Note: the PDK is modified. The flow below ran on ASAP7 with modified .lib files, in which the cells' delays, pin capacitances and power were randomly rescaled. The results are therefore not those of the original ASAP7. The other PDK files (.lef, .gds, wire RC) are unchanged.

<file path="src/rtl/product_accumulator.sv">
// ---------------------------------------------------------------------------
// product_accumulator
//
// Sums a frame of unsigned products coming from an upstream multiplier and
// presents the saturated frame sum, the saturated beat count and an overflow
// flag once the last beat of the frame has been accepted.
//
// Handshake (both sides): a transfer happens on a rising clock edge where
// valid and ready are both 1.  A valid source keeps its payload stable until
// that edge.  in_ready and out_valid are never both 1.
//
// Ports
//   clk        single clock, rising edge
//   rst_n      synchronous active-low reset
//   in_valid   product beat present
//   in_ready   block can accept a beat (state ACCUM)
//   in_p       unsigned product, 2*SIZE bits
//   in_last    the beat closes the frame
//   out_valid  frame result available (state HOLD)
//   out_ready  consumer accepts the result
//   out_sum    saturated frame sum
//   out_count  saturated beat count of the frame
//   out_ovf    frame sum saturated
//   dbg_state  current FSM state (0 = ACCUM, 1 = HOLD)
// ---------------------------------------------------------------------------
module product_accumulator #(
    parameter int SIZE      = 4,
    parameter int ACC_WIDTH = 16,
    parameter int CNT_WIDTH = 8
) (
    input  logic                 clk,
    input  logic                 rst_n,
    input  logic                 in_valid,
    output logic                 in_ready,
    input  logic [2*SIZE-1:0]    in_p,
    input  logic                 in_last,
    output logic                 out_valid,
    input  logic                 out_ready,
    output logic [ACC_WIDTH-1:0] out_sum,
    output logic [CNT_WIDTH-1:0] out_count,
    output logic                 out_ovf,
    output logic                 dbg_state
);

    typedef enum logic {
        ACCUM = 1'b0,
        HOLD  = 1'b1
    } state_t;

    state_t                 state;
    logic [ACC_WIDTH-1:0]   acc;
    logic [CNT_WIDTH-1:0]   cnt;
    logic                   ovf;

    logic                   accept;
    logic [ACC_WIDTH:0]     sum_wide;
    logic [ACC_WIDTH-1:0]   sum_next;
    logic [CNT_WIDTH-1:0]   cnt_next;
    logic                   ovf_next;

    assign accept    = in_valid && in_ready;
    assign dbg_state = state;

    // Running values including the beat currently on in_p.  The extra carry
    // bit of sum_wide is the overflow indication; once acc is saturated any
    // non-zero product overflows again, so acc stays pinned at all ones.
    always_comb begin
        sum_wide = {1'b0, acc} + {{(ACC_WIDTH + 1 - 2*SIZE){1'b0}}, in_p};
        ovf_next = ovf | sum_wide[ACC_WIDTH];
        sum_next = sum_wide[ACC_WIDTH] ? {ACC_WIDTH{1'b1}} : sum_wide[ACC_WIDTH-1:0];
        cnt_next = (cnt == {CNT_WIDTH{1'b1}}) ? cnt : cnt + 1'b1;
    end

    always_ff @(posedge clk) begin
        if (!rst_n) begin
            state     <= ACCUM;
            in_ready  <= 1'b1;
            out_valid <= 1'b0;
            acc       <= '0;
            cnt       <= '0;
            ovf       <= 1'b0;
            out_sum   <= '0;
            out_count <= '0;
            out_ovf   <= 1'b0;
        end else begin
            case (state)
                ACCUM: begin
                    if (accept) begin
                        if (in_last) begin
                            // Publish the frame and start the next one from zero.
                            out_sum   <= sum_next;
                            out_count <= cnt_next;
                            out_ovf   <= ovf_next;
                            acc       <= '0;
                            cnt       <= '0;
                            ovf       <= 1'b0;
                            state     <= HOLD;
                            in_ready  <= 1'b0;
                            out_valid <= 1'b1;
                        end else begin
                            acc <= sum_next;
                            cnt <= cnt_next;
                            ovf <= ovf_next;
                        end
                    end
                end
                HOLD: begin
                    // Input side is stalled; results stay frozen until taken.
                    if (out_ready) begin
                        state     <= ACCUM;
                        in_ready  <= 1'b1;
                        out_valid <= 1'b0;
                    end
                end
                default: begin
                    state     <= ACCUM;
                    in_ready  <= 1'b1;
                    out_valid <= 1'b0;
                end
            endcase
        end
    end

endmodule

</file>
<file path="config.mk">
export PLATFORM = asap7
export DESIGN_NAME = product_accumulator
export DESIGN_NICKNAME = d
export VERILOG_FILES = /design/src/rtl/product_accumulator.sv
export SDC_FILE = /design/constraint.sdc
export NUM_CORES = 1
export LEC_CHECK = 0
export BUFFER_PORTS_ARGS = -buffer_cell BUFx2_ASAP7_75t_R
export CORE_AREA = 1 1 12.9 13.1
export CORNER = TC
export CTS_CLUSTER_SIZE = 12
export DETAILED_ROUTE_END_ITERATION = 10
export DIE_AREA = 0 0 13.9 14.1
export PLACE_DENSITY = 0.49
export REMOVE_ABC_BUFFERS = 1
export SYNTH_ARGS = -nofsm -noshare
export SYNTH_HDL_FRONTEND = slang
export SYNTH_SLANG_ARGS = --single-unit
export TC_NLDM_LIB_FILES = /design/modified/asap7sc7p5t_AO_RVT_TT_nldm_211120.lib /design/modified/asap7sc7p5t_INVBUF_RVT_TT_nldm_220122.lib /design/modified/asap7sc7p5t_OA_RVT_TT_nldm_211120.lib /design/modified/asap7sc7p5t_SIMPLE_RVT_TT_nldm_211120.lib /design/modified/asap7sc7p5t_SEQ_RVT_TT_nldm_220123.lib
export TNS_END_PERCENT = 50
</file>
<file path="constraint.sdc">
# times in ps, capacitances in fF
create_clock -name clk -period 615 [get_ports clk]
set_clock_uncertainty 20 [all_clocks]
set_input_delay 30.75 -clock clk [delete_from_list [all_inputs] [get_ports clk]]
set_output_delay 30.75 -clock clk [all_outputs]
set_load 1 [all_outputs]
</file>
<file path="asap7_excerpts/config.mk">
# Some lines of asap7/config.mk
# A value set with ?= is a default, which the design's own settings replace.
export DONT_USE_CELLS          = *x1p*_ASAP7* *xp*_ASAP7*
export DONT_USE_CELLS          += SDF* ICG*
export IO_PLACER_H             ?= M4
export IO_PLACER_V             ?= M5
export PLACE_DENSITY ?= 0.60
export MIN_ROUTING_LAYER       ?= M2
export MIN_CLK_ROUTING_LAYER   ?= M4
export MAX_ROUTING_LAYER       ?= M7
</file>
<file path="asap7_excerpts/tech.lef">
# Some lines of asap7/lef/asap7_tech_1x_201209.lef
LAYER M1
  TYPE ROUTING ;
  DIRECTION VERTICAL ;
  PITCH 0.036 ;
  WIDTH 0.018 ;
END M1
LAYER M2
  TYPE ROUTING ;
  DIRECTION HORIZONTAL ;
  WIDTH 0.018 ;
  PITCH 0.045 0.036 ;
END M2
LAYER M3
  TYPE ROUTING ;
  DIRECTION VERTICAL ;
  PITCH 0.036 ;
  WIDTH 0.018 ;
END M3
LAYER M4
  TYPE ROUTING ;
  DIRECTION HORIZONTAL ;
  PITCH 0.048 ;
  WIDTH 0.024 ;
END M4
LAYER M5
  TYPE ROUTING ;
  DIRECTION VERTICAL ;
  PITCH 0.048 ;
  WIDTH 0.024 ;
END M5
LAYER M6
  TYPE ROUTING ;
  DIRECTION HORIZONTAL ;
  PITCH 0.064 ;
  WIDTH 0.032 ;
END M6
LAYER M7
  TYPE ROUTING ;
  DIRECTION VERTICAL ;
  PITCH 0.064 ;
  WIDTH 0.032 ;
  TYPE ROUTING ;
  DIRECTION VERTICAL ;
END M7
# Some lines of asap7/lef/asap7sc7p5t_28_R_1x_220121a.lef
SITE asap7sc7p5t
  CLASS CORE ;
  SIZE 0.054 BY 0.270 ;
END asap7sc7p5t
</file>
<file path="asap7_excerpts/setRC.tcl">
# Some lines of asap7/setRC.tcl
# Resistance in kohm and capacitance in fF, per um of wire. Final timing uses extracted values instead.
set_layer_rc -layer M2 -resistance 4.62311E-02 -capacitance 1.84542E-01
set_layer_rc -layer M3 -resistance 3.63251E-02 -capacitance 1.53955E-01
set_layer_rc -layer M4 -resistance 2.03083E-02 -capacitance 1.89434E-01
set_layer_rc -layer M5 -resistance 1.93005E-02 -capacitance 1.71593E-01
set_layer_rc -layer M6 -resistance 1.18619E-02 -capacitance 1.76146E-01
set_layer_rc -layer M7 -resistance 1.25311E-02 -capacitance 1.47030E-01
set_wire_rc -signal -resistance 3.23151E-02 -capacitance 1.73323E-01
set_wire_rc -clock -resistance 5.13971E-02 -capacitance 1.44549E-01
</file>
<file path="asap7_excerpts/modified/cells.lib">
/* modified .lib: these are not the original PDK's values */
/* Excerpt of the modified library that the flow read. It holds, for a selection of cell families,
   the type with the most instances after synthesis of the first run. It also covers part of the
   worst setup path after synthesis of the first run. Delay tables are given for some arcs of that
   path, cut to the rows and columns near its slews and loads. Where several tables fit an arc's
   edges, the slowest sets its delay; tables that set no delay on this path are left out. The other
   tables are samples, cut to their first index points. All files have the units and conditions of
   the first. Everything else is left out. */
/* /design/modified/asap7sc7p5t_AO_RVT_TT_nldm_211120.lib (modified) */
library (asap7sc7p5t_AO_RVT_TT_nldm_211120) {
  delay_model : table_lookup;
  capacitive_load_unit (1,ff);
  leakage_power_unit : "1pW";
  time_unit : "1ps";
  voltage_unit : "1V";
  input_threshold_pct_fall : 50;
  input_threshold_pct_rise : 50;
  nom_voltage : 0.7;
  output_threshold_pct_fall : 50;
  output_threshold_pct_rise : 50;
  slew_lower_threshold_pct_fall : 10;
  slew_lower_threshold_pct_rise : 10;
  slew_upper_threshold_pct_fall : 90;
  slew_upper_threshold_pct_rise : 90;
  lu_table_template (delay_template_7x7_x1) {
    variable_1 : input_net_transition;
    variable_2 : total_output_net_capacitance;
  }
  power_lut_template (power_template_7x7_x1) {
    variable_1 : input_transition_time;
    variable_2 : total_output_net_capacitance;
  }
  cell (AO21x1_ASAP7_75t_R) {
    area : 0.08748;
    leakage_power () {
      value : 78.8665;
    }
    pin (Y) {
      direction : output;
      function : "(A1 * A2) + (B)";
      max_capacitance : 46.08;
      timing () {
        related_pin : "A1";
        timing_sense : positive_unate;
        timing_type : combinational;
        cell_rise (delay_template_7x7_x1) {
          index_1 ("20, 40");
          index_2 ("0.72, 1.44, 2.88");
          values ( \
            "30.8011, 35.8906, 45.1439", \
            "35.7399, 40.9164, 50.3277" \
          );
        }
      }
      internal_power () {
        related_pin : "B";
        when : "(!A1 * !A2)";
        rise_power (power_template_7x7_x1) {
          index_1 ("5, 10");
          index_2 ("0.72, 1.44");
          values ( \
            "0.068729, 0.0714857", \
            "0.0659002, 0.0685012" \
          );
        }
      }
    }
    pin (A1) {
      direction : input;
      capacitance : 0.478181;
      rise_capacitance : 0.478181;
      fall_capacitance : 0.470832;
    }
    pin (A2) {
      direction : input;
      capacitance : 0.490217;
      rise_capacitance : 0.490217;
      fall_capacitance : 0.489865;
    }
    pin (B) {
      direction : input;
      capacitance : 0.490834;
      rise_capacitance : 0.485479;
      fall_capacitance : 0.490834;
    }
  }
}
/* /design/modified/asap7sc7p5t_INVBUF_RVT_TT_nldm_220122.lib (modified) */
library (asap7sc7p5t_INVBUF_RVT_TT_nldm_211120) {
  lu_table_template (delay_template_7x7_x1) {
    variable_1 : input_net_transition;
    variable_2 : total_output_net_capacitance;
  }
  power_lut_template (power_template_7x7_x1) {
    variable_1 : input_transition_time;
    variable_2 : total_output_net_capacitance;
  }
  cell (BUFx2_ASAP7_75t_R) {
    area : 0.0729;
    leakage_power () {
      value : 87.3126;
    }
    pin (Y) {
      direction : output;
      function : "A";
      max_capacitance : 92.16;
    }
    pin (A) {
      direction : input;
      capacitance : 0.512908;
      rise_capacitance : 0.512908;
      fall_capacitance : 0.512861;
    }
  }
  cell (BUFx3_ASAP7_75t_R) {
    area : 0.08748;
    pin (Y) {
      direction : output;
      function : "A";
      max_capacitance : 92.16;
      timing () {
        related_pin : "A";
        timing_sense : positive_unate;
        timing_type : combinational;
        cell_rise (delay_template_7x7_x1) {
          index_1 ("10, 20");
          index_2 ("1.44, 2.88, 5.76");
          values ( \
            "26.3463, 30.0348, 36.5316", \
            "31.4149, 35.0667, 41.5199" \
          );
        }
      }
    }
    pin (A) {
      direction : input;
      capacitance : 0.604406;
      rise_capacitance : 0.604406;
      fall_capacitance : 0.604383;
    }
  }
  cell (INVx1_ASAP7_75t_R) {
    area : 0.04374;
    leakage_power () {
      value : 37.3459;
    }
    pin (Y) {
      direction : output;
      function : "!A";
      max_capacitance : 46.08;
      timing () {
        related_pin : "A";
        timing_sense : negative_unate;
        timing_type : combinational;
        cell_fall (delay_template_7x7_x1) {
          index_1 ("10, 20, 40, 80");
          index_2 ("0.72, 1.44, 2.88");
          values ( \
            "8.79284, 11.5819, 16.914", \
            "11.521, 15.2467, 20.9779", \
            "15.1267, 20.3178, 28.0248", \
            "19.7875, 27.0384, 37.8441" \
          );
        }
      }
      internal_power () {
        related_pin : "A";
        rise_power (power_template_7x7_x1) {
          index_1 ("5, 10, 20");
          index_2 ("0.72, 1.44");
          values ( \
            "0.0814559, 0.0835872", \
            "0.0778788, 0.0798895", \
            "0.0766245, 0.0778955" \
          );
        }
      }
    }
    pin (A) {
      direction : input;
      capacitance : 0.471145;
      rise_capacitance : 0.471145;
      fall_capacitance : 0.470932;
    }
  }
}
/* /design/modified/asap7sc7p5t_OA_RVT_TT_nldm_211120.lib (modified) */
library (asap7sc7p5t_OA_RVT_TT_nldm_211120) {
  lu_table_template (delay_template_7x7_x1) {
    variable_1 : input_net_transition;
    variable_2 : total_output_net_capacitance;
  }
  cell (OA21x2_ASAP7_75t_R) {
    area : 0.10206;
    leakage_power () {
      value : 168.931;
    }
    pin (Y) {
      direction : output;
      function : "(A1 * B) + (A2 * B)";
      max_capacitance : 92.16;
      timing () {
        related_pin : "A1";
        timing_sense : positive_unate;
        timing_type : combinational;
        cell_fall (delay_template_7x7_x1) {
          index_1 ("10, 20, 40");
          index_2 ("2.88, 5.76");
          values ( \
            "24.3046, 29.1874", \
            "26.4461, 31.3319", \
            "30.3753, 35.2959" \
          );
        }
      }
    }
    pin (A1) {
      direction : input;
      capacitance : 0.432654;
      rise_capacitance : 0.426773;
      fall_capacitance : 0.432654;
    }
    pin (A2) {
      direction : input;
      capacitance : 0.456215;
      rise_capacitance : 0.455461;
      fall_capacitance : 0.456215;
    }
    pin (B) {
      direction : input;
      capacitance : 0.44667;
      rise_capacitance : 0.44667;
      fall_capacitance : 0.440787;
    }
  }
}
/* /design/modified/asap7sc7p5t_SIMPLE_RVT_TT_nldm_211120.lib (modified) */
library (asap7sc7p5t_SIMPLE_RVT_TT_nldm_211120) {
  lu_table_template (delay_template_7x7_x1) {
    variable_1 : input_net_transition;
    variable_2 : total_output_net_capacitance;
  }
  cell (AND2x2_ASAP7_75t_R) {
    area : 0.08748;
    leakage_power () {
      value : 94.3652;
    }
    pin (Y) {
      direction : output;
      function : "(A * B)";
      max_capacitance : 92.16;
      timing () {
        related_pin : "A";
        timing_sense : positive_unate;
        timing_type : combinational;
        cell_rise (delay_template_7x7_x1) {
          index_1 ("5, 10");
          index_2 ("1.44, 2.88");
          values ( \
            "32.1794, 38.1133", \
            "34.1853, 40.1013" \
          );
        }
      }
    }
    pin (A) {
      direction : input;
      capacitance : 0.41566;
      rise_capacitance : 0.41566;
      fall_capacitance : 0.404289;
    }
    pin (B) {
      direction : input;
      capacitance : 0.452637;
      rise_capacitance : 0.452381;
      fall_capacitance : 0.452637;
    }
  }
  cell (FAx1_ASAP7_75t_R) {
    area : 0.20412;
    leakage_power () {
      value : 224.92;
    }
    pin (CON) {
      direction : output;
      function : "(!A * !B) + (!A * !CI) + (!B * !CI)";
      max_capacitance : 46.08;
      timing () {
        related_pin : "CI";
        timing_sense : negative_unate;
        timing_type : combinational;
        when : "(A * !B)";
        cell_fall (delay_template_7x7_x1) {
          index_1 ("20, 40");
          index_2 ("1.44, 2.88");
          values ( \
            "37.8145, 51.6549", \
            "48.3766, 62.207" \
          );
        }
      }
    }
    pin (SN) {
      direction : output;
      function : "(A * B * !CI) + (A * !B * CI) + (!A * B * CI) + (!A * !B * !CI)";
      max_capacitance : 46.08;
    }
    pin (A) {
      direction : input;
      capacitance : 1.69907;
      rise_capacitance : 1.69566;
      fall_capacitance : 1.69907;
    }
    pin (B) {
      direction : input;
      capacitance : 1.85694;
      rise_capacitance : 1.85615;
      fall_capacitance : 1.85694;
    }
    pin (CI) {
      direction : input;
      capacitance : 1.38985;
      rise_capacitance : 1.38784;
      fall_capacitance : 1.38985;
    }
  }
  cell (NAND2x1_ASAP7_75t_R) {
    area : 0.08748;
    leakage_power () {
      value : 67.5143;
    }
    pin (Y) {
      direction : output;
      function : "(!A) + (!B)";
      max_capacitance : 46.08;
      timing () {
        related_pin : "A";
        timing_sense : negative_unate;
        timing_type : combinational;
        cell_rise (delay_template_7x7_x1) {
          index_1 ("20, 40");
          index_2 ("0.72, 1.44");
          values ( \
            "24.0986, 28.6944", \
            "32.6372, 38.7401" \
          );
        }
      }
    }
    pin (A) {
      direction : input;
      capacitance : 1.00999;
      rise_capacitance : 1.00999;
      fall_capacitance : 0.97305;
    }
    pin (B) {
      direction : input;
      capacitance : 1.01014;
      rise_capacitance : 1.00862;
      fall_capacitance : 1.01014;
    }
  }
  cell (NOR2x1_ASAP7_75t_R) {
    area : 0.08748;
    leakage_power () {
      value : 79.6009;
    }
    pin (Y) {
      direction : output;
      function : "(!A * !B)";
      max_capacitance : 46.08;
      timing () {
        related_pin : "A";
        timing_sense : negative_unate;
        timing_type : combinational;
        cell_rise (delay_template_7x7_x1) {
          index_1 ("5, 10, 20");
          index_2 ("0.72, 1.44");
          values ( \
            "10.0658, 13.1087", \
            "11.6966, 14.7635", \
            "14.2857, 17.6984" \
          );
        }
      }
    }
    pin (A) {
      direction : input;
      capacitance : 0.720979;
      rise_capacitance : 0.693895;
      fall_capacitance : 0.720979;
    }
    pin (B) {
      direction : input;
      capacitance : 0.73237;
      rise_capacitance : 0.73237;
      fall_capacitance : 0.730591;
    }
  }
  cell (OR3x1_ASAP7_75t_R) {
    area : 0.08748;
    leakage_power () {
      value : 94.835;
    }
    pin (Y) {
      direction : output;
      function : "(A) + (B) + (C)";
      max_capacitance : 46.08;
      timing () {
        related_pin : "A";
        timing_sense : positive_unate;
        timing_type : combinational;
        cell_rise (delay_template_7x7_x1) {
          index_1 ("5, 10, 20");
          index_2 ("0.72, 1.44, 2.88");
          values ( \
            "13.7038, 16.8559, 22.8461", \
            "15.4298, 18.5759, 24.5756", \
            "18.3911, 21.5448, 27.5511" \
          );
        }
      }
    }
    pin (A) {
      direction : input;
      capacitance : 0.425886;
      rise_capacitance : 0.425886;
      fall_capacitance : 0.424377;
    }
    pin (B) {
      direction : input;
      capacitance : 0.398205;
      rise_capacitance : 0.390055;
      fall_capacitance : 0.398205;
    }
    pin (C) {
      direction : input;
      capacitance : 0.398411;
      rise_capacitance : 0.389501;
      fall_capacitance : 0.398411;
    }
  }
  cell (XNOR2x2_ASAP7_75t_R) {
    area : 0.16038;
    leakage_power () {
      value : 137.191;
    }
    pin (Y) {
      direction : output;
      function : "(A * B) + (!A * !B)";
      max_capacitance : 92.16;
      timing () {
        related_pin : "A";
        timing_sense : positive_unate;
        timing_type : combinational;
        when : "B";
        cell_rise (delay_template_7x7_x1) {
          index_1 ("5, 10, 20");
          index_2 ("1.44, 2.88");
          values ( \
            "25.2488, 29.5099", \
            "26.5801, 30.8406", \
            "29.1722, 33.4186" \
          );
        }
      }
    }
    pin (A) {
      direction : input;
      capacitance : 0.710038;
      rise_capacitance : 0.706927;
      fall_capacitance : 0.710038;
    }
    pin (B) {
      direction : input;
      capacitance : 0.686454;
      rise_capacitance : 0.686454;
      fall_capacitance : 0.610112;
    }
  }
}
/* /design/modified/asap7sc7p5t_SEQ_RVT_TT_nldm_220123.lib (modified) */
library (asap7sc7p5t_SEQ_RVT_TT_nldm_220123) {
  lu_table_template (delay_template_7x7) {
    variable_1 : input_net_transition;
    variable_2 : total_output_net_capacitance;
  }
  power_lut_template (passive_power_template_7x1) {
    variable_1 : input_transition_time;
  }
  cell (DFFHQNx1_ASAP7_75t_R) {
    area : 0.2916;
    leakage_power () {
      value : 227.44;
    }
    pin (QN) {
      direction : output;
      function : "IQN";
      max_capacitance : 46.08;
      timing () {
        related_pin : "CLK";
        timing_sense : non_unate;
        timing_type : rising_edge;
        cell_rise (delay_template_7x7) {
          index_1 ("5, 10, 20");
          index_2 ("1.44, 2.88");
          values ( \
            "65.2157, 75.2156", \
            "67.397, 77.399", \
            "71.5042, 81.5051" \
          );
        }
      }
    }
    pin (CLK) {
      direction : input;
      capacitance : 0.498473;
      rise_capacitance : 0.49819;
      fall_capacitance : 0.498473;
      internal_power () {
        when : "(!D * !QN)";
        fall_power (passive_power_template_7x1) {
          index_1 ("5, 10, 20");
          values ( \
            "0.516453, 0.513365, 0.508055" \
          );
        }
      }
    }
    pin (D) {
      direction : input;
      capacitance : 0.586763;
      rise_capacitance : 0.586763;
      fall_capacitance : 0.583491;
    }
    ff (IQN,IQNN) {
      clocked_on : "CLK";
      next_state : "!D";
    }
  }
}
</file>
(results with the modified .lib)
The excerpt's cells in the synthesized netlist of the first run
{ "synth_cells_by_type": {"columns": ["lib_cell", "count", "total_area_um2"], "rows": [
  ["DFFHQNx1", 53, 15.455],
  ["INVx1", 52, 2.274],
  ["AO21x1", 28, 2.449],
  ["BUFx2", 21, 1.531],
  ["OA21x2", 18, 1.837],
  ["OR3x1", 18, 1.575],
  ["NAND2x1", 16, 1.400],
  ["AND2x2", 13, 1.137],
  ["XNOR2x2", 12, 1.925],
  ["NOR2x1", 10, 0.875],
  ["BUFx3", 5, 0.437],
  ["FAx1", 1, 0.204],
  ["other types (28)", 111, 14.361],
  ["all cells", 358, 45.460]
]} }

Cell delays on the worst setup path before layout of the first run
Ideal clock, no wire load.
{ "synth_path_start": {"path_type": "flip-flop to flip-flop", "launch_clk_at_ps": 0.0} }
{ "synth_path_arcs": {"columns": ["lib_cell", "arc", "edge_in_out", "input_transition_ps", "fanout", "output_load_fF", "cell_delay_ps", "t_out_ps"], "rows": [
  ["DFFHQNx1", "CLK->QN", "rise->rise", 0.0, 4, 2.06, 67.3, 67.3],
  ["INVx1", "A->Y", "rise->fall", 37.9, 2, 1.41, 19.6, 86.9],
  ["NAND2x1", "A->Y", "fall->rise", 21.3, 1, 1.39, 29.0, 115.9],
  ["FAx1", "CI->CON", "rise->fall", 32.5, 2, 1.50, 45.0, 160.9],
  ["MAJx2", "C->Y", "fall->fall", 62.9, 2, 0.86, 64.9, 225.8],
  ["OA211x2", "A2->Y", "fall->fall", 17.8, 3, 1.30, 29.6, 255.4],
  ["OA21x2", "A1->Y", "fall->fall", 12.9, 4, 5.64, 29.6, 284.9],
  ["BUFx12f", "A->Y", "fall->fall", 21.3, 10, 6.15, 34.2, 319.1],
  ["NAND2x2", "B->Y", "fall->rise", 13.9, 3, 1.62, 18.2, 337.3],
  ["AO21x1", "A1->Y", "rise->rise", 29.2, 1, 0.41, 30.9, 368.2],
  ["AO221x1", "C->Y", "rise->rise", 13.6, 1, 0.60, 31.2, 399.4],
  ["BUFx3", "A->Y", "rise->rise", 19.9, 1, 0.59, 29.2, 428.6]
]} }
{ "synth_path_end": {"t_arrival_ps": 428.6, "t_required_ps": 569.7, "path_slack_ps": 141.2} }

(results with the modified .lib)
==> results of run 1 <==
## sequential cells by signal (all words and copies together) (netlist names)
signal,count
out_count,8
in_ready,1
ovf,1
acc,16
out_valid,1
cnt,8
out_sum,16
out_ovf,1
dbg_state,1
## power by group
part           total [mW]  internal (mW)  leakage (nW)  switching [mW]
Clock              0.0538         0.0169         0.650          0.0368
Sequential         0.0968         0.0948          11.6         0.00196
Combinational      0.0315         0.0130          24.1          0.0184
Total               0.182          0.125          36.3          0.0572
## cell usage in the layout (no fill, tap or decap), drive strengths merged, types with 12 or more instances in the layout
cell	synthesis	routed
NAND2	18	18
OA21	18	18
DFFHQN	53	53
XNOR2	14	14
INV	54	56
AO32	14	14
OR3	18	18
AO21	28	28
AND3	12	12
BUF	27	60
AND2	15	15
## cell type report
class,count,area share (%)
Sequential cell,53,30.5
Timing Repair Buffer,54,7.87
Tap cell,88,5.07
Clock inverter,2,0.461
Inverter,54,4.73
Clock buffer,6,1.15
Multi-Input combinational cell,224,50.2
## repair_timing
action	CTS	global route
hold endpoints to repair	16	0
hold buffers	11	0
setup buffers	0	0
## cell families (layout without fill, tap and decap cells)
kind of cell               count (synthesis)  count (layout)
and+or+nand+nor                           90              90
xor gates and xnor gates                  19              19
DFF                                       53              53
adders and majority gates                  2               2
buffers and inverters                     81             116
AOI/OAI and AO/OA                        113             113
## worst max-delay path, delay by kind of cell (launching register included)
family	cells	cell delay, ps
AO/OA/AOI/OAI	3	87
AND/OR/NAND/NOR	3	151
buffers and inverters	1	22
flip-flops	1	86
adder cells (fa/ha/maj)	2	116
## metrics by stage
step	total power [mW]	util [%]	worst slack, ps
after floorplan	0.122	-	141
after global placement	0.131	34.9	132
after detailed placement	0.132	34.9	124
after CTS	0.184	36.0	121
after global routing	0.189	36.0	102
final	0.182	36.0	120
## worst paths after layout
path,depth (start not counted),to,from,slack [ps]
min,5,acc[5],in_p[5],6
max reg2reg,9,acc[2],acc[0],120
min reg2reg,1,out_count[5],out_count[5],40
max,9,acc[2],acc[0],120
## per-layer routing
layer  vias up  share of wire (%)
M1        1287                  -
M2        1820                 44
M3         110                 48
M4          28                4.4
M5           0                3.0
M6           0                  0
M7           -                  0
==> flow_summary.json, run 1 <==
{
  "cts_sinks": 53,
  "cts_tree": "done",
  "m2_usage_pct": 14.1,
  "dp_cells": 462,
  "ant_nets": 0,
  "overflow": 0,
  "avgSynthCellArea_um2": 0.127,
  "numCtsBuffers": 5,
  "synth_compound_area_share_pct": 29.6,
  "status": "finished, final reports clean",
  "die_area_um2": 196,
  "crit_arrival_ps": 564,
  "synth_cells": 358,
  "timing.fmax_mhz": 2020,
  "peakVddDrop_v": 0.00123,
  "grt_pass1_vias": 3077,
  "grt_busiest_layer": "M2",
  "regArea_um2": 15.5,
  "slowest_delay_ps": 86,
  "ys_ff_latch": 53,
  "ys_seq_area_share_pct": 34.0,
  "drc": 0,
  "synth_simple_gate_area_share_pct": 18.8,
  "m4_usage_pct": 1.70,
  "syn2layout_area_growth_pct": 11.3,
  "p_leak_nw": 36.3,
  "tightest_slew_ps": 179,
  "hold_violations": 0,
  "grt_pass1_wl_um": 1530,
  "die_x_um": 13.9,
  "ys_top_cells_by_area": "DFFHQNx1, AO21x1, INVx1",
  "yosys.cell_types.count": 40,
  "fin_cells": 481,
  "grt_setup_unrepaired": "no",
  "setup-tns-final_ps": 0,
  "multi_input_area_um2": 25.4,
  "cap_violations": 0,
  "yosysMostFrequentCell": "DFFHQNx1",
  "wl_m3_um": 474,
  "wire_per_inst_um": 2.04,
  "portBuffers": 40,
  "crit_path_start_kind": "register",
  "power_density_nw_per_um2": 3600,
  "end_kind": "register",
  "fillCellCount": 694,
  "coreArea_um2": 140,
  "yosys_warnings": 1,
  "crit_type": "reg -> reg",
  "nets": 406,
  "grt_use_total_pct": 6.27,
  "synth_area_leader_cell": "DFFHQNx1",
  "cts_resized": 0,
  "fin_area_um2": 50.6,
  "core.rowCount": 44,
  "clkSlewWorstSetupHoldPaths_ps": 49,
  "synth_commonest_cells": "DFFHQNx1, INVx1, AO21x1",
  "num_io_pins": 41,
  "crit_fanout": 13,
  "holdWs_ps": 5.87,
  "min_period_over_period_pct": 80.5,
  "setup_viol": 0,
  "clock_latency_ps": 99,
  "dpl_cell_area_um2": 49.0,
  "ctsRootBufferMaster": "BUFx4",
  "n_antenna_cell": 0,
  "cp_slowest_cell": "DFFHQNx1",
  "place_congestion": 0.532,
  "htree_levels": 2,
  "drt_pass1_iterations": 4,
  "synthXorXnorAreaFrac_pct": 6.77,
  "synthArstFlopShare_pct": 0,
  "viasPerCell": 6.75,
  "start_util_pct": 32.4,
  "synthAdderAreaFrac_pct": 0.738,
  "crit_required_ps": 684,
  "final_max_slew_viol_count": 0,
  "cp_cell_sequence": "INVx1 > NAND2x1 > FAx1 > MAJx2 > OA211x2 > OA21x2 > NAND2x2 > AND3x1 > AOI211x1",
  "drt_iter0_markers": 39,
  "die_h_um": 14.1,
  "vias": 3245,
  "timing.max_slew.rel_slack_pct": 44.2,
  "min_path_type": "in -> reg",
  "hpwl_um": 687,
  "synth_area_um2": 45.5,
  "ys_dominant_reg_cell": "DFFHQNx1",
  "drive_above_1_share_pct": 34.9,
  "use_m3_pct": 12.8,
  "fin_crit_ps": 495,
  "m4_wirelength_um": 43,
  "synth_comb_area_leader": "compound AO/OA/AOI/OAI gates",
  "yosys.area.top_type_share_pct": 34.0,
  "wl_m2_um": 431,
  "grt_max_degree": 25,
  "cts_buffer_depth": 2,
  "wirelength_um": 979
}
No activity file was read; power rests on OpenSTA's default activity.
==> run 2: changes to the inputs <==
- ABC_AREA: not set -> 1
- CORE_AREA: 1 1 12.9 13.1 -> 1 1 13.5 13.7
- DIE_AREA: 0 0 13.9 14.1 -> 0 0 14.5 14.7
- clock period: 615 -> 512 ps (I/O delays scaled with it)
(results with the modified .lib)
==> run 2 against run 1 <==
Sequential cell count is the same. Sequential share of layout area down 3.9 points. Clock-buffer cell count decreased by 1. Critical path depth is 5 higher. Global-route usage shrank 0.55 points. Synthesized cell count rose by 28%. First-iteration DRC count grew 21%. Sequential power rose by 21%. Routed wire length shrank 4.6%. Setup slack worse by 15 ps. Total power up 24%. Critical endpoint is now acc[10]. Largest cell class unchanged. Largest power group unchanged. Highest routed layer unchanged.
==> flow_summary.json, run 2 <==
{
  "place_congestion": 0.522,
  "drt_iter0_markers": 47,
  "drc": 0,
  "final_common_cell": "INVx1",
  "timing.fmax_mhz": 2450,
  "crit_required_ps": 577,
  "power_density_nw_per_um2": 3880,
  "hpwl_um": 707,
  "fillCellCount": 813,
  "setup-tns-final_ps": 0,
  "ys_top_cells_by_area": "DFFHQNx1, OAI21x1, NOR2x1",
  "drive_above_1_share_pct": 23.3,
  "setup_viol": 0,
  "ys_seq_area_share_pct": 30.5,
  "min_path_type": "in -> reg",
  "tightest_slew_ps": 132,
  "cts_setup_buffers": 0,
  "numCtsBuffers": 5,
  "cts_tree": "done",
  "clock_latency_ps": 99,
  "die_area_um2": 213,
  "yosysMostFrequentCell": "INVx1",
  "nets": 533,
  "viasPerCell": 5.59,
  "grt_pass1_vias": 3460,
  "n_antenna_cell": 0,
  "syn2layout_area_growth_pct": 14.3,
  "min_period_over_period_pct": 79.6,
  "fin_crit_ps": 407,
  "use_m3_pct": 11.6,
  "die_x_um": 14.5,
  "vias": 3422,
  "wl_m2_um": 413,
  "m4_wirelength_um": 39,
  "yosys.area.top_type_share_pct": 30.5,
  "wl_m3_um": 455,
  "die_h_um": 14.7,
  "timing.max_slew.rel_slack_pct": 58.8,
  "status": "finished, final reports clean",
  "final_util_pct": 37.4,
  "peakVddDrop_v": 0.00112,
  "grt_use_total_pct": 5.72,
  "cts.hold.buffers_added": 22,
  "wire_per_inst_um": 1.53,
  "synth_cells": 457,
  "cts_sinks": 53,
  "coreArea_um2": 155,
  "start_util_pct": 32.7,
  "yosys.cell_types.count": 29,
  "largestRegisters": "acc x16, out_sum x16",
  "ant_nets": 0,
  "num_io_pins": 41,
  "core.rowCount": 46,
  "p_leak_nw": 42.9,
  "wirelength_um": 934,
  "crit_fanout": 3,
  "synth_commonest_cells": "INVx1, NOR2x1, OAI21x1",
  "avgSynthCellArea_um2": 0.111,
  "cts_resized": 0,
  "final_cell_mix": "INVx1, NOR2x1, OAI21x1, BUFx2, DFFHQNx1",
  "drt_pass1_iterations": 2,
  "end_kind": "register",
  "cp_cell_sequence": "NOR2x1 > INVx1 > FAx1 > INVx1 > NOR3x1 > OAI21x1 > BUFx2 > OAI21x1 > BUFx2 > OAI21x1 > OAI21x1 > INVx1 > OAI21x1 > INVx1",
  "htree_levels": 2,
  "clkSlewWorstSetupHoldPaths_ps": 51,
  "critPathBufInv": 6,
  "crit_top_cell": "OAI21x1",
  "slowest_delay_ps": 87,
  "regArea_um2": 15.5,
  "ctsRootBufferMaster": "BUFx4",
  "cp_slowest_cell": "DFFHQNx1",
  "multi_input_area_um2": 27.2,
  "synth_area_um2": 50.7,
  "m4_usage_pct": 1.43,
  "crit_type": "reg -> reg",
  "crit_arrival_ps": 472,
  "cp_top_family": "buffers and inverters",
  "yosys_warnings": 1,
  "final_max_slew_viol_count": 0,
  "synth_area_leader_cell": "DFFHQNx1",
  "grt_setup_unrepaired": "no",
  "grt_pass1_wl_um": 1580,
  "hold_violations": 0,
  "cap_violations": 0,
  "cts_buffer_depth": 2,
  "ys_ff_latch": 53,
  "portBuffers": 40,
  "grt_max_degree": 25,
  "m2_usage_pct": 13.1,
  "ys_dominant_reg_cell": "DFFHQNx1",
  "crit_path_start_kind": "register",
  "fin_cells": 612,
  "grt_busiest_layer": "M2",
  "dp_cells": 582,
  "overflow": 0,
  "synthArstFlopShare_pct": 0
}
## run 2: cell types whose count changed in the layout (fill, tap and decap cells not counted), moves of 11 or more
cell | before | now
AO22x1 | 11 | 0
INVx2 | 2 | 17
NOR2x1 | 10 | 84
AO32x1 | 14 | 0
AND3x1 | 12 | 0
OA21x2 | 18 | 5
OAI22x1 | 9 | 29
AND2x2 | 13 | 0
OAI21x1 | 9 | 69
AO21x1 | 28 | 9
OR3x1 | 18 | 4
INVx1 | 52 | 128
## run 2: worst reg2reg max path, delay by kind of cell (launching register included)
kind	cells	stage delay (ps)
flops	1	87
simple gates	2	53
buf+inv	6	142
fa+ha+maj	1	29
compound gates	5	62
## run 2: routing by layer
layer  vias up  share of wire (%)
M1        1484                  -
M3          86                 49
M4          28                4.2
M7           -                  0
M2        1824                 44
M6           0                  0
M5           0                2.7
## run 2: where the power goes
part           switching (mW)  leakage [nW]  internal (mW)  total, mW
Combinational          0.0270          30.6         0.0159     0.0429
Clock                  0.0456         0.685         0.0195     0.0651
Sequential            0.00304          11.5          0.114      0.117
Total                  0.0757          42.9          0.149      0.225
## run 2: logic make-up (layout without fill, tap and decap cells)
kind of cell | after synthesis | after routing | share of synthesized area, %
compound gates | 114 | 114 | 27.2
fa+ha+maj | 1 | 1 | 0.403
flops | 53 | 53 | 30.5
buf+inv | 158 | 221 | 15.9
xor+xnor | 13 | 13 | 4.20
simple gates | 118 | 118 | 21.8
## run 2: layout make-up
type / instances / share of cell area, %
clock buffer: 5 / 0.880
clock inverter: 3 / 0.855
inverter: 148 / 11.8
multi-input combinational: 246 / 46.9
sequential: 53 / 26.7
tap: 92 / 4.63
timing repair buffer: 65 / 8.25
## run 2: final timing paths
kind | depth (start not counted) | slack, ps | startpoint | endpoint
hold reg to reg | 1 | 38 | out_valid | out_valid
setup reg to reg | 14 | 105 | acc[0] | acc[10]
hold / removal | 6 | 2 | in_valid | out_sum[7]
setup / recovery | 14 | 105 | acc[0] | acc[10]
## run 2: stage by stage
stage / total power [mW] / hold slack, ps / setup slack [ps] / cell area (µm²)
2_1_floorplan: 0.152 / 0.956 / 126 / 49.5
3_3_place_gp: 0.163 / 39.7 / 121 / 55.4
3_5_place_dp: 0.163 / 39.0 / 118 / 55.4
4_1_cts: 0.228 / 0.632 / 103 / 58.0
5_1_grt: 0.235 / 1.80 / 79.0 / 58.0
6_report: 0.225 / 2.06 / 105 / 58.0
==> run 3: changes to the inputs <==
- clock period: 512 -> 390 ps (I/O delays scaled with it)
(results with the modified .lib)
==> run 3 against run 2 <==
Clock power increased by 31%. Non-clock buffer count is 13 higher. Critical endpoint is now ovf. Register-to-register slack got worse by 93 ps.
==> flow_summary.json, run 3 (synthesis results as in run 2) <==
{
  "portBuffers": 40,
  "critPathBufInv": 3,
  "nets": 547,
  "place_ws_ps": 4.11,
  "grt_pass1_wl_um": 1580,
  "crit_path_start_kind": "register",
  "cts_buffer_depth": 2,
  "tightest_slew_ps": 135,
  "ant_nets": 0,
  "fillCellCount": 834,
  "crit_fanout": 8,
  "setup-tns-final_ps": 0,
  "wire_per_inst_um": 1.50,
  "fin_cells": 626,
  "largestRegisters": "acc x16, out_sum x16",
  "regArea_um2": 15.5,
  "drive_above_1_share_pct": 26.2,
  "status": "finished, final reports clean",
  "core.rowCount": 46,
  "whs_endpoint": "out_sum[7]",
  "slowest_delay_ps": 79,
  "power_density_nw_per_um2": 5030,
  "clock_latency_ps": 98,
  "grt_setup_unrepaired": "yes",
  "multi_input_area_um2": 27.3,
  "cts_tree": "done",
  "p_total_uw": 298,
  "r2r-start": "acc[0]",
  "timing.fmax_mhz": 2640,
  "min_path_type": "in -> reg",
  "viasPerCell": 5.62,
  "hpwl_um": 717,
  "final_cell_mix": "INVx1, NOR2x1, OAI21x1, BUFx2, DFFHQNx1",
  "drt_iter0_markers": 24,
  "die_area_um2": 213,
  "final_common_cell": "INVx1",
  "cp_top_family": "simple AND/OR/NAND/NOR gates",
  "hold_violations": 0,
  "cap_violations": 0,
  "peakVddDrop_v": 0.00148,
  "dp_cells": 589,
  "syn2layout_area_growth_pct": 16.9,
  "whs_path_depth": 7,
  "end_kind": "register",
  "crit_required_ps": 453,
  "grt_use_total_pct": 5.77,
  "coreArea_um2": 155,
  "start_util_pct": 32.7,
  "wirelength_um": 942,
  "numCtsBuffers": 5,
  "ctsRootBufferMaster": "BUFx4",
  "drc": 0,
  "cp_cell_sequence": "NOR2x1 > INVx2 > FAx1 > INVx1 > NOR3x1 > NOR2x2 > NOR2x2 > OAI21x1 > NAND2x1 > NAND2x1 > INVx1",
  "cp_slowest_cell": "DFFHQNx1",
  "r2r_cells": 11,
  "htree_levels": 2,
  "vias": 3520,
  "min_period_over_period_pct": 97.0,
  "crit_type": "reg -> reg",
  "r2r_setup_slack_ps": 12,
  "timing.max_slew.rel_slack_pct": 57.9,
  "grt_max_degree": 25,
  "drt_pass1_iterations": 3,
  "timing.final.ws_setup_ps": 11.6,
  "p_leak_nw": 44.5,
  "hp-start": "in_last",
  "clkSlewWorstSetupHoldPaths_ps": 49,
  "crit_arrival_ps": 442,
  "die_h_um": 14.7,
  "num_io_pins": 41,
  "rr_endpoint": "ovf",
  "place_congestion": 0.515,
  "cts_sinks": 53,
  "overflow": 0,
  "final_max_slew_viol_count": 0,
  "setup_viol": 0,
  "die_x_um": 14.5,
  "n_antenna_cell": 0,
  "fin_crit_ps": 378,
  "grt_pass1_vias": 3512
}
-- run 3: final cells by class --
| class | count | area share, % |
|---|---|---|
| timing repair inverter | 1 | 0.123 |
| clock inverter | 2 | 0.713 |
| clock buffer | 6 | 0.984 |
| multi-input combinational | 246 | 46.0 |
| timing repair buffer | 78 | 9.96 |
| sequential | 53 | 26.1 |
| tap | 92 | 4.52 |
| inverter | 148 | 11.7 |
-- run 3: how the worst max path moves through the flow --
stage | from | to | slack (ps) | cells past startpoint
CTS | acc[0] | out_sum[6] | 3 | 12
global placement | acc[0] | out_sum[6] | 10 | 12
floorplan | dbg_state | acc[15] | 4 | 9
finish | acc[0] | ovf | 12 | 11
global route | acc[0] | ovf | -9 | 11
detailed placement | acc[0] | out_sum[6] | 4 | 12
-- run 3: per-stage QoR --
| stage | hold WS, ps | cell area, µm² | util, % |
|---|---|---|---|
| finish | 5.82 | 59.3 | 38.3 |
| global route | 7.54 | 59.3 | 38.3 |
| detailed placement | 39.1 | 56.0 | 36.2 |
| floorplan | -5.14 | 49.5 | - |
| global placement | 39.6 | 56.0 | 36.2 |
| CTS | 2.35 | 59.1 | 38.1 |
-- run 3: repair_timing --
| action | CTS | global route |
|---|---|---|
| setup endpoints to repair | 1 | 14 |
| cloned | 1 | 0 |
| gates resized for setup | 1 | 6 |
| setup buffers | 0 | 1 |
| hold buffers | 27 | 0 |
| endpoints found under the hold margin | 43 | 0 |
| pin swaps | 0 | 4 |
-- run 3: metal layers --
metal  GRT usage, %  share of wire [%]  routed length [µm]
M6                0                  0                   0
M3             11.9                 49                 460
M5             1.75                2.7                  25
M2             12.8                 43                 406
M4             1.53                5.2                  49
M7                0                  0                   0
-- run 3: report_power, final --
part | leakage, nW | switching (mW) | internal [mW]
logic | 32.3 | 0.0367 | 0.0232
clock network | 0.623 | 0.0586 | 0.0267
registers | 11.5 | 0.00349 | 0.149
-- run 3: worst min-delay path, stage by stage --
cell and delay (ps):
BUFx2 21, BUFx2 27, BUFx2 31, INVx1 10, NOR2x1 14, INVx2 10
OA21x2 20
